**src/rtl/tx_uart.sv**
```systemverilog
// UART transmitter: start bit, LSB-first data, optional even parity, one stop bit.
// Define TX_PARITY_EN to include the even-parity bit (8E1); leave it undefined for 8N1.
module tx_uart #(
  parameter int INPUT_DATA_WIDTH = 8,
  parameter int CLKS_PER_BIT     = 16
) (
  input  logic                        clk,
  input  logic                        reset,
  input  logic [INPUT_DATA_WIDTH-1:0] tx_data,
  input  logic                        data_valid,
  output logic                        serial_out,
  output logic                        tx_busy,
  output logic                        tx_done
);

  localparam int CNT_W = $clog2(CLKS_PER_BIT);
  localparam int IDX_W = (INPUT_DATA_WIDTH > 1) ? $clog2(INPUT_DATA_WIDTH) : 1;
  localparam logic [CNT_W-1:0] CNT_LAST = CNT_W'(CLKS_PER_BIT - 1);
  localparam logic [IDX_W-1:0] IDX_LAST = IDX_W'(INPUT_DATA_WIDTH - 1);

`ifdef TX_PARITY_EN
  typedef enum logic [2:0] {IDLE, START, DATA, PARITY, STOP} state_t;
`else
  typedef enum logic [2:0] {IDLE, START, DATA, STOP} state_t;
`endif

  state_t                      state, state_next;
  logic [CNT_W-1:0]            baud_cnt, baud_cnt_next;
  logic [IDX_W-1:0]            bit_idx, bit_idx_next;
  logic [INPUT_DATA_WIDTH-1:0] shift_reg, shift_next, shift_rsh;
  logic                        serial_next, busy_next, done_next;
  logic                        bit_end;
`ifdef TX_PARITY_EN
  logic                        parity_bit, parity_next;
`endif

  assign bit_end   = (baud_cnt == CNT_LAST);
  assign shift_rsh = shift_reg >> 1;

  always_ff @(posedge clk or negedge reset) begin
    if (!reset) begin
      state      <= IDLE;
      baud_cnt   <= '0;
      bit_idx    <= '0;
      shift_reg  <= '0;
      serial_out <= 1'b1;
      tx_busy    <= 1'b0;
      tx_done    <= 1'b0;
`ifdef TX_PARITY_EN
      parity_bit <= 1'b0;
`endif
    end else begin
      state      <= state_next;
      baud_cnt   <= baud_cnt_next;
      bit_idx    <= bit_idx_next;
      shift_reg  <= shift_next;
      serial_out <= serial_next;
      tx_busy    <= busy_next;
      tx_done    <= done_next;
`ifdef TX_PARITY_EN
      parity_bit <= parity_next;
`endif
    end
  end

  // serial_next holds the line value for the state being entered, so the pin stays registered
  always_comb begin
    state_next    = state;
    baud_cnt_next = baud_cnt;
    bit_idx_next  = bit_idx;
    shift_next    = shift_reg;
    serial_next   = serial_out;
    busy_next     = tx_busy;
    done_next     = 1'b0;
`ifdef TX_PARITY_EN
    parity_next   = parity_bit;
`endif

    if (state != IDLE) begin
      baud_cnt_next = bit_end ? '0 : baud_cnt + 1'b1;
    end

    case (state)
      IDLE: begin
        serial_next   = 1'b1;
        busy_next     = 1'b0;
        baud_cnt_next = '0;
        bit_idx_next  = '0;
        if (data_valid) begin
          shift_next  = tx_data;
`ifdef TX_PARITY_EN
          parity_next = ^tx_data;
`endif
          serial_next = 1'b0;
          busy_next   = 1'b1;
          state_next  = START;
        end
      end
      START: begin
        if (bit_end) begin
          state_next   = DATA;
          bit_idx_next = '0;
          serial_next  = shift_reg[0];
        end
      end
      DATA: begin
        if (bit_end) begin
          if (bit_idx == IDX_LAST) begin
`ifdef TX_PARITY_EN
            state_next  = PARITY;
            serial_next = parity_bit;
`else
            state_next  = STOP;
            serial_next = 1'b1;
`endif
          end else begin
            bit_idx_next = bit_idx + 1'b1;
            shift_next   = shift_rsh;
            serial_next  = shift_rsh[0];
          end
        end
      end
`ifdef TX_PARITY_EN
      PARITY: begin
        if (bit_end) begin
          state_next  = STOP;
          serial_next = 1'b1;
        end
      end
`endif
      STOP: begin
        if (bit_end) begin
          state_next  = IDLE;
          serial_next = 1'b1;
          busy_next   = 1'b0;
          done_next   = 1'b1;
        end
      end
      default: begin
        state_next  = IDLE;
        serial_next = 1'b1;
        busy_next   = 1'b0;
      end
    endcase
  end

endmodule

```
**config.mk**
```make
export PLATFORM = asap7
export DESIGN_NAME = tx_uart
export DESIGN_NICKNAME = d
export VERILOG_FILES = /design/src/rtl/tx_uart.sv
export SDC_FILE = /design/constraint.sdc
export NUM_CORES = 1
export LEC_CHECK = 0
export ABC_CLOCK_PERIOD_IN_PS = 360
export BUFFER_PORTS_ARGS = -buffer_cell BUFx2_ASAP7_75t_R
export CELL_PAD_IN_SITES_DETAIL_PLACEMENT = 1
export CELL_PAD_IN_SITES_GLOBAL_PLACEMENT = 1
export CORE_ASPECT_RATIO = 1.75
export CORE_MARGIN = 1
export CORE_UTILIZATION = 52
export CORNER = TC
export CTS_BUF_LIST = BUFx4_ASAP7_75t_R
export DETAILED_ROUTE_END_ITERATION = 10
export GPL_TIMING_DRIVEN = 1
export PLACE_DENSITY_LB_ADDON = 0.15
export SETUP_SLACK_MARGIN = 5.0
export SYNTH_ARGS = -nofsm -noshare
export SYNTH_HDL_FRONTEND = slang
export SYNTH_SLANG_ARGS = --single-unit
```
**constraint.sdc**
```tcl
# times in ps, capacitances in fF
create_clock -name clk -period 360 [get_ports clk]
set_input_delay 72 -clock clk [delete_from_list [all_inputs] [get_ports clk]]
set_output_delay 72 -clock clk [all_outputs]
set_load 3 [all_outputs]
```
# [Word level (Yosys, flattened, before mapping)]
# Index checks and enable logic that the tools add are counted.
# Widths: inputs -> output; s select.
[op_classes] n_addsub=2 reduce_logical=11 eq_ne=11 muxes=27 bitwise_logic=1
[ops] operator="$mux 8" count=3
[ops] operator="$mux 3" count=7
[ops] operator="$pmux 8 s2" count=1
[ops] operator="$mux 4" count=3
[ops] operator="$ne 2x2->1 const B" count=6
[ops] operator="$pmux 3 s4" count=1
[ops] operator="$mux 1" count=9
[ops] operator="$pmux 3 s3" count=1
[ops] operator="$reduce_and 4->1" count=2
[ops] operator="$eq 3x2->1 const B" count=2
[ops] operator="$reduce_bool 3->1" count=2
[ops] operator="$reduce_and 5->1" count=1
[ops] operator="$add 4x1->4 const B" count=1
[ops] operator="$eq 4x4->1 const B" count=1
[ops] operator="$pmux 1 s4" count=1
[ops] operator="$reduce_bool 2->1" count=2
[ops] operator="$add 3x1->3 const B" count=1
[ops] operator="$eq 3x1->1 const B" count=1
[ops] operator="$eq 3x3->1 const B" count=1
[ops] operator="$logic_not 3->1" count=1
[ops] operator="$pmux 1 s3" count=1
[ops] operator="$reduce_and 3->1" count=1
[ops] operator="$reduce_and 2->1" count=1
[ops] operator="$reduce_or 2->1" count=1
[ops] operator="$not 1->1" count=1
[word_totals] reg_bits=21 elab_cells=59 output_inout_bits=3 in_bits=11

# [Longest topological paths before layout]
# Gate-level depths: netlist of the first run.
[logic_depth] depth_word=4 mapped_depth=6 mapped_depth_nobuf=4

# [Least setup slack after synthesis of the first run]
# Ideal clock, no wire load.
[synth_timing] path_type="reg-to-reg" from="register baud_cnt[0]" to="register shift_reg[0]" path_stages_with_launch=6 path_buffers=1 required_ps=334.0 setup_ps=26.0 arrival_time_ps=223.1 slack_ps=110.9 period_less_slack_ps=249.1 path_cell_list="DFFASRHQNx1 OR4x1 BUFx3 OR3x2 OA22x2 OAI22x1"
[synth_between] elab_chain_len=3
[synth_rtl] element="start, declared" line="28" text="logic [CNT_W-1:0] baud_cnt, baud_cnt_next;"
[synth_rtl] element="start signal, assigned" line="54" text="baud_cnt <= baud_cnt_next;"
[synth_rtl] element="$eq 4x4->1" line="37" text="assign bit_end = (baud_cnt == CNT_LAST);"
[synth_rtl] element="$ne 2x2->1 (no line)"
[synth_rtl] element="$reduce_and 4->1 (no line)"
[synth_rtl] element="end signal, assigned" line="56" text="shift_reg <= shift_next;"
[synth_rtl] element="end, declared" line="30" text="logic [INPUT_DATA_WIDTH-1:0] shift_reg, shift_next, shift_rsh;"
# Every way passes these cells.
# A chain may end at the register's enable or synchronous reset.

# [Worst setup path after layout of the first run]
[layout_timing] from="register baud_cnt[0]" to="register shift_reg[2]"
# Same word-level chain as after synthesis.

==> results.py, run 1 <==
metrics = {
    "setup_path": {
        "worstSetupPathType": "flop to flop",
        "timing.critical_path.from_type": "flop",
        "r2r_cells": 4,
        "critical_path_peak_fanout": 9,
        "critPathCaptureType": "flop",
        "reg2reg_slack_ps": 91,
        "r2r-start": "baud_cnt[0]$_DFF_PN0_",
        "required_ps": 391,
        "arrival_ps": 301,
        "worstReg2RegEnd": "shift_reg[2]$_DFFE_PN0P_",
    },
    "placement": {
        "final_weighted_congestion_in_routability_driven_placement": 0.522,
        "detailedPlacementHpwl_um": 228,
        "portBuffers": 13,
        "dpl.cell_count": 179,
    },
    "sta": {
        "final_max_slew_viol_count": 0,
        "worst_clock_skew_ps": 2.33,
        "setup_violations": 0,
        "fin_hold_ws_ps": 27.6,
        "period_share_pct": 74.8,
        "setup_total_negative_slack_ps": 0,
        "maxSlewHeadroom_pct": 67.0,
        "timing.final.hold_violations": 0,
        "worst_slew_pin_slew_ps": 106,
        "final_period_minus_worst_setup_slack_ps": 269,
        "clock.fmax_mhz": 3710,
        "setup_repair_after_global_routing_missed_its_margin": "no",
    },
    "floorplanning": {
        "num_ports": 14,
        "floorplan.die.height_um": 9.16,
        "die_area_um2": 55.8,
        "chipWidth_um": 6.09,
        "floorplan.initialDensity_pct": 53.5,
        "core_area_um2": 28.4,
        "fp-row-count": 26,
    },
    "power": {
        "power_frac_seq_pct": 49.2,
        "vdd.ir_drop.worst_mv": 2.94,
        "intPower_w": 0.000162,
        "power_per_cell_area_mw_per_mm2": 14100,
        "clkPwrFrac_pct": 12.9,
        "switching_portion_of_total_power_pct": 37.8,
        "combinationalPowerShare_pct": 37.9,
        "cellLeakagePower_nw": 10.3,
        "power.switching_w": 0.0000986,
    },
    "routing": {
        "detail_route.first_pass.iterations": 3,
        "drt-total-wl_um": 288,
        "via_count": 1015,
        "vias_per_cell": 5.58,
        "drt.antenna.violating_nets": 0,
        "detail_route.wl_per_cell_um": 1.58,
        "drc": 0,
        "drt_first_iter_violations": 4,
    },
    "cts": {
        "insertion_delay_ps": 51,
        "clock-root-buffer": "BUFx4_ASAP7_75t_R",
        "clkSinkCount": 20,
        "cts.clk_slew.worst_paths_ps": 21,
        "postCtsResizedCells": 0,
        "post-cts-setup-buffers": 0,
        "cts_inserted_buffers": 3,
        "tritoncts": "done",
        "clockBufferDepth": 2,
        "total_of_hold_buffers_inserted_after_clock_tree_synthesis": 0,
        "htreeDepth": 1,
    },
    "cells_and_area": {
        "drive_gt1_share_pct": 27.7,
        "largest_register_ffs": 8,
        "finish.net_count": 143,
        "layout.core_utilization_pct": 64.9,
        "area_growth_from_synthesis_to_layout_pct": 21.3,
        "layout.cells.non_filler": 182,
        "antenna_cells_inserted": 0,
    },
    "global_route": {
        "grt_overflow_total": 0,
        "pin_count_of_the_biggest_net_entering_global_routing": 21,
        "first_pass_grt_wire_length_um": 481,
        "first_global_vias": 1060,
        "track_usage_pct": 6.97,
    },
    "synthesis": {
        "post_synth_inst_count": 98,
        "post_synth_most_frequent_cells": "DFFASRHQNx1_ASAP7_75t_R (20), INVx1_ASAP7_75t_R (14), OAI22x1_ASAP7_75t_R (8)",
        "post-synth-top-area-cell": "DFFASRHQNx1_ASAP7_75t_R",
        "synth_cell_type_count": 26,
        "post_synth_main_area_contributors": "DFFASRHQNx1_ASAP7_75t_R (50%), OAI22x1_ASAP7_75t_R (7.7%), OA22x2_ASAP7_75t_R (6.7%), INVx1_ASAP7_75t_R (4.0%), AND2x2_ASAP7_75t_R (2.9%)",
        "synthesis.area_um2": 15.2,
        "asyncSetResetFlopFracSynth_pct": 100,
        "ys_seq_elements": 20,
        "post-synth-top-area-fraction_pct": 49.8,
        "yosysWarningCount": 1,
        "ys_seq_area_share_pct": 49.8,
        "syn_avg_cell_area_um2": 0.155,
        "ys.flop_type": "DFFASRHQNx1_ASAP7_75t_R",
        "yosys.cell_count.top_type": "DFFASRHQNx1_ASAP7_75t_R",
    },
    "hold_path": {
        "worstHoldPathType": "input port to async pin",
    },
    "flow_run": {
        "drv.max_cap_violation_count": 0,
    },
    "run_status": {
        "outcome": "finished, final reports clean",
    },
}
power by group through the flow:
stage / combinational (W) / clock (W) / sequential [W]
floorplan: 0.0000925 / 0 / 0.000122
global placement: 0.0000955 / 0 / 0.000128
detailed placement: 0.0000979 / 0 / 0.000130
CTS: 0.0000991 / 0.0000343 / 0.000128
global route: 0.000104 / 0.0000353 / 0.000130
finish: 0.0000989 / 0.0000337 / 0.000128
kinds of logic (layout without fill, tap and decap cells):
| kind of cell | after synthesis | in the layout | share of synthesized area, % |
|---|---|---|---|
| xor+xnor | 2 | 2 | 2.11 |
| buf+inv | 19 | 32 | 7.38 |
| other cells | 1 | 20 | 0.287 |
| compound gates | 29 | 29 | 24.6 |
| simple gates | 27 | 27 | 15.8 |
| flops | 20 | 20 | 49.8 |
metal layers:
layer,track usage [%],routed length (um)
M2,12.6,89
M3,15.8,166
M4,2.14,21
M5,2.92,11
M6,0,0
M7,0,0
worst max-delay path, stage by stage, from the launching register on:
cell	delay (ps)
DFFASRHQNx1_ASAP7_75t_R	78
OR4x1_ASAP7_75t_R	71
OR3x2_ASAP7_75t_R	53
OA22x2_ASAP7_75t_R	31
OAI22x1_ASAP7_75t_R	14
layout make-up:
type	instances	area (um^2)
Tie cell	20	0.875
Sequential cell	20	7.58
Clock buffer	3	0.306
Fill cell	226	9.97
Inverter	15	0.671
Tap cell	52	1.52
Timing Repair Buffer	14	1.04
Multi-Input combinational cell	58	6.47
worst max path at each step:
stage	from	end	slack [ps]	cells after the start
finish	baud_cnt[0]$_DFF_PN0_	shift_reg[2]$_DFFE_PN0P_	91	4
detailed placement	baud_cnt[0]$_DFF_PN0_	shift_reg[0]$_DFFE_PN0P_	95	4
CTS	baud_cnt[0]$_DFF_PN0_	shift_reg[2]$_DFFE_PN0P_	93	4
global route	state[1]$_DFFE_PN0P_	shift_reg[6]$_DFFE_PN0P_	83	4
global placement	baud_cnt[0]$_DFF_PN0_	shift_reg[0]$_DFFE_PN0P_	99	4
floorplan	baud_cnt[0]$_DFF_PN0_	shift_reg[0]$_DFFE_PN0P_	111	5
metrics by stage:
step | setup slack, ps | instance area, um^2 | total power (W)
after floorplan | 111 | 16.1 | 0.000214
after global placement | 99.3 | 18.2 | 0.000224
after detailed placement | 95.4 | 18.2 | 0.000228
after CTS | 92.9 | 18.5 | 0.000262
after global routing | 82.9 | 18.5 | 0.000269
final | 90.6 | 18.5 | 0.000261
layout by cell type, fill, tap and decap left out, drive strengths merged:
| cell type | count |
|---|---|
| DFFASRHQN | 20 |
| TIEHI | 20 |
| BUF | 17 |
| INV | 15 |
| OAI22 | 8 |
| OA22 | 7 |
| NAND2 | 5 |
| AND2 | 5 |
| NOR2 | 5 |
| AND3 | 4 |
| AO21 | 4 |
| OR3 | 4 |
| AOI21 | 3 |
| OAI21 | 2 |
| OR4 | 2 |
| OR2 | 2 |
| AO32 | 2 |
| XOR2 | 1 |
| AO221 | 1 |
| AO22 | 1 |
| OA211 | 1 |
| XNOR2 | 1 |
No activity file was read; power rests on OpenSTA's default activity.
==> run 2, diff against run 1 <==
--- a/config.mk
+++ b/config.mk
@@ -5,13 +5,13 @@
 export SDC_FILE = /design/constraint.sdc
 export NUM_CORES = 1
 export LEC_CHECK = 0
-export ABC_CLOCK_PERIOD_IN_PS = 360
+export ABC_CLOCK_PERIOD_IN_PS = 220
 export BUFFER_PORTS_ARGS = -buffer_cell BUFx2_ASAP7_75t_R
 export CELL_PAD_IN_SITES_DETAIL_PLACEMENT = 1
 export CELL_PAD_IN_SITES_GLOBAL_PLACEMENT = 1
 export CORE_ASPECT_RATIO = 1.75
 export CORE_MARGIN = 1
-export CORE_UTILIZATION = 52
+export CORE_UTILIZATION = 44
 export CORNER = TC
 export CTS_BUF_LIST = BUFx4_ASAP7_75t_R
 export DETAILED_ROUTE_END_ITERATION = 10
==> constraint.sdc (replaced) <==
# times in ps, capacitances in fF
create_clock -name clk -period 220 [get_ports clk]
set_input_delay 44 -clock clk [delete_from_list [all_inputs] [get_ports clk]]
set_output_delay 44 -clock clk [all_outputs]
set_load 3 [all_outputs]
==> run 2 against run 1 <==
The run now ends with hold timing, setup timing unresolved; utilization down 4.3 points; sequential power up 52%; sequential share of layout area down 3.3 points; non-clock buffer count up 16; hold slack worse by 28 ps; worst setup slack worse by 92 ps; clock power up 66%; clock-buffer cell count unchanged; critical path depth unchanged; wire length up 5.2%; register-to-register slack worse by 92 ps; final area up 8.7%; critical endpoint is now shift_reg[6]$_DFFE_PN0P_.
==> results.py, run 2 (synthesized netlist as in run 1, its figures left out) <==
metrics = {
    "cells_and_area": {
        "antenna_cells_inserted": 0,
        "seq_area_um2": 7.58,
        "layout.cells.non_filler": 202,
        "area_growth_from_synthesis_to_layout_pct": 31.8,
        "multi_input_area_um2": 6.47,
        "largest_register_ffs": 8,
        "num-fill-cells": 261,
        "drive_gt1_share_pct": 35.6,
        "mostFrequentLayoutCells": "DFFASRHQNx1_ASAP7_75t_R (20), TIEHIx1_ASAP7_75t_R (20), BUFx3_ASAP7_75t_R (15)",
        "finish.net_count": 159,
    },
    "routing": {
        "detail_route.wl_per_cell_um": 1.50,
        "detailroute.wirelength.m3_um": 179,
        "via_count": 1077,
        "drt_first_iter_violations": 10,
        "wl_m2_um": 99,
        "drt.antenna.violating_nets": 0,
        "drt-total-wl_um": 303,
        "m4_length_um": 12,
        "vias_per_cell": 5.33,
        "detail_route.first_pass.iterations": 2,
        "drc": 0,
    },
    "setup_path": {
        "worst_path_dominant_cell_family": "simple AND/OR/NAND/NOR gates",
        "r2r_cells": 4,
        "critical_path_peak_fanout": 7,
        "worstSetupPathType": "flop to flop",
        "path_buf_inv": 0,
        "worstPathCellList": "OR4x1 > OR3x2 > OA22x2 > OAI22x1",
        "worst_path_max_delay_cell": "DFFASRHQNx1_ASAP7_75t_R",
        "arrival_ps": 255,
        "critPathCaptureType": "flop",
        "critical_path_depth": 4,
        "required_ps": 253,
        "timing.critical_path.from_type": "flop",
        "slowest_delay_ps": 64,
    },
    "sta": {
        "maxSlewHeadroom_pct": 71.3,
        "setup_violations": 5,
        "fin_hold_ws_ps": -0.00649,
        "final_period_minus_worst_setup_slack_ps": 221,
        "timing.final.hold_violations": 1,
        "final_max_slew_viol_count": 0,
        "worst_clock_skew_ps": 3.21,
        "clock.fmax_mhz": 4520,
        "setup_repair_after_global_routing_missed_its_margin": "yes",
        "period_share_pct": 101,
        "worst_slew_pin_slew_ps": 92.0,
        "finalWorstSetupSlack_ps": -1.24,
    },
    "floorplanning": {
        "fp-row-count": 28,
        "floorplan.die.height_um": 9.78,
        "num_ports": 14,
        "die_area_um2": 63.0,
        "floorplan.initialDensity_pct": 46.0,
        "chipWidth_um": 6.45,
        "core_area_um2": 33.1,
    },
    "placement": {
        "portBuffers": 13,
        "dpl.cell_count": 193,
        "detailedPlacementHpwl_um": 232,
        "final_weighted_congestion_in_routability_driven_placement": 0.505,
        "post-place-ws_ps": -15.5,
    },
    "global_route": {
        "first_pass_grt_wire_length_um": 488,
        "track_usage_pct": 6.02,
        "pin_count_of_the_biggest_net_entering_global_routing": 21,
        "grt_overflow_total": 0,
        "first_global_vias": 1100,
    },
    "flow_run": {
        "drv.max_cap_violation_count": 0,
    },
    "run_status": {
        "outcome": "complete, but fails checks",
        "failed_checks": "hold timing, setup timing",
    },
    "cts": {
        "htreeDepth": 1,
        "clockBufferDepth": 2,
        "tritoncts": "done",
        "clock-root-buffer": "BUFx4_ASAP7_75t_R",
        "cts.clk_slew.worst_paths_ps": 22,
        "insertion_delay_ps": 52,
        "cts_inserted_buffers": 3,
        "clkSinkCount": 20,
    },
    "power": {
        "cellLeakagePower_nw": 12.9,
        "vdd.ir_drop.worst_mv": 5.42,
        "power_per_cell_area_mw_per_mm2": 23400,
    },
    "hold_path": {
        "worstHoldPathType": "input port to async pin",
    },
}
[run 2: power breakdown]
| part | switching [W] | leakage [nW] | internal [W] | total (W) |
|---|---|---|---|---|
| logic | 0.000103 | 9.19 | 0.000115 | 0.000218 |
| registers | 0.0000344 | 3.36 | 0.000161 | 0.000195 |
| clock network | 0.0000312 | 0.358 | 0.0000249 | 0.0000561 |
[run 2: final cells by class]
| type | count | share of cell area [%] |
|---|---|---|
| Tie cell | 20 | 4.36 |
| Inverter | 15 | 3.34 |
| Timing Repair Buffer | 30 | 12.6 |
| Tap cell | 56 | 8.14 |
| Clock buffer | 3 | 1.53 |
| Multi-Input combinational cell | 58 | 32.3 |
| Sequential cell | 20 | 37.8 |
[run 2: layer usage]
metal,part of all wire [%],up-vias,track usage (%)
M5,4.0,0,2.79
M1,-,414,-
M6,0,0,0
M3,59,27,14.2
M4,4.0,11,1.60
M2,33,625,10.2
M7,0,-,0
[run 2: worst paths after layout]
check / endpoint / slack (ps) / start
setup / recovery: shift_reg[6]$_DFFE_PN0P_ / -1 / baud_cnt[2]$_DFF_PN0_
hold / removal: state[0]$_DFFE_PN0P_ / -0.006 / reset
setup reg to reg: shift_reg[6]$_DFFE_PN0P_ / -1 / baud_cnt[2]$_DFF_PN0_
hold reg to reg: shift_reg[0]$_DFFE_PN0P_ / 55 / shift_reg[0]$_DFFE_PN0P_
max in group asynchronous: serial_out$_DFFE_PN1P_ / 170 / reset
min in group clk: shift_reg[7]$_DFFE_PN0P_ / 10 / tx_data[7]
[run 2: per-stage QoR]
stage	total power (W)	instance area, um^2	util, %	setup TNS (ps)	hold slack [ps]
final	0.000470	20.1	60.7	-2.36	-0.00649
after detailed placement	0.000397	19.1	57.9	-140	57.4
after CTS	0.000457	19.7	59.5	-71.3	1.78
after global placement	0.000393	19.1	57.9	-88.8	55.8
after global routing	0.000486	20.1	60.7	-43.0	1.97
after floorplan	0.000350	16.1	-	-202	17.3
[run 2: repair_timing]
action,CTS,global route
pin swaps,2,2
setup endpoints to repair,13,15
gates resized for setup,0,1
setup buffers,2,4
hold buffers,0,0
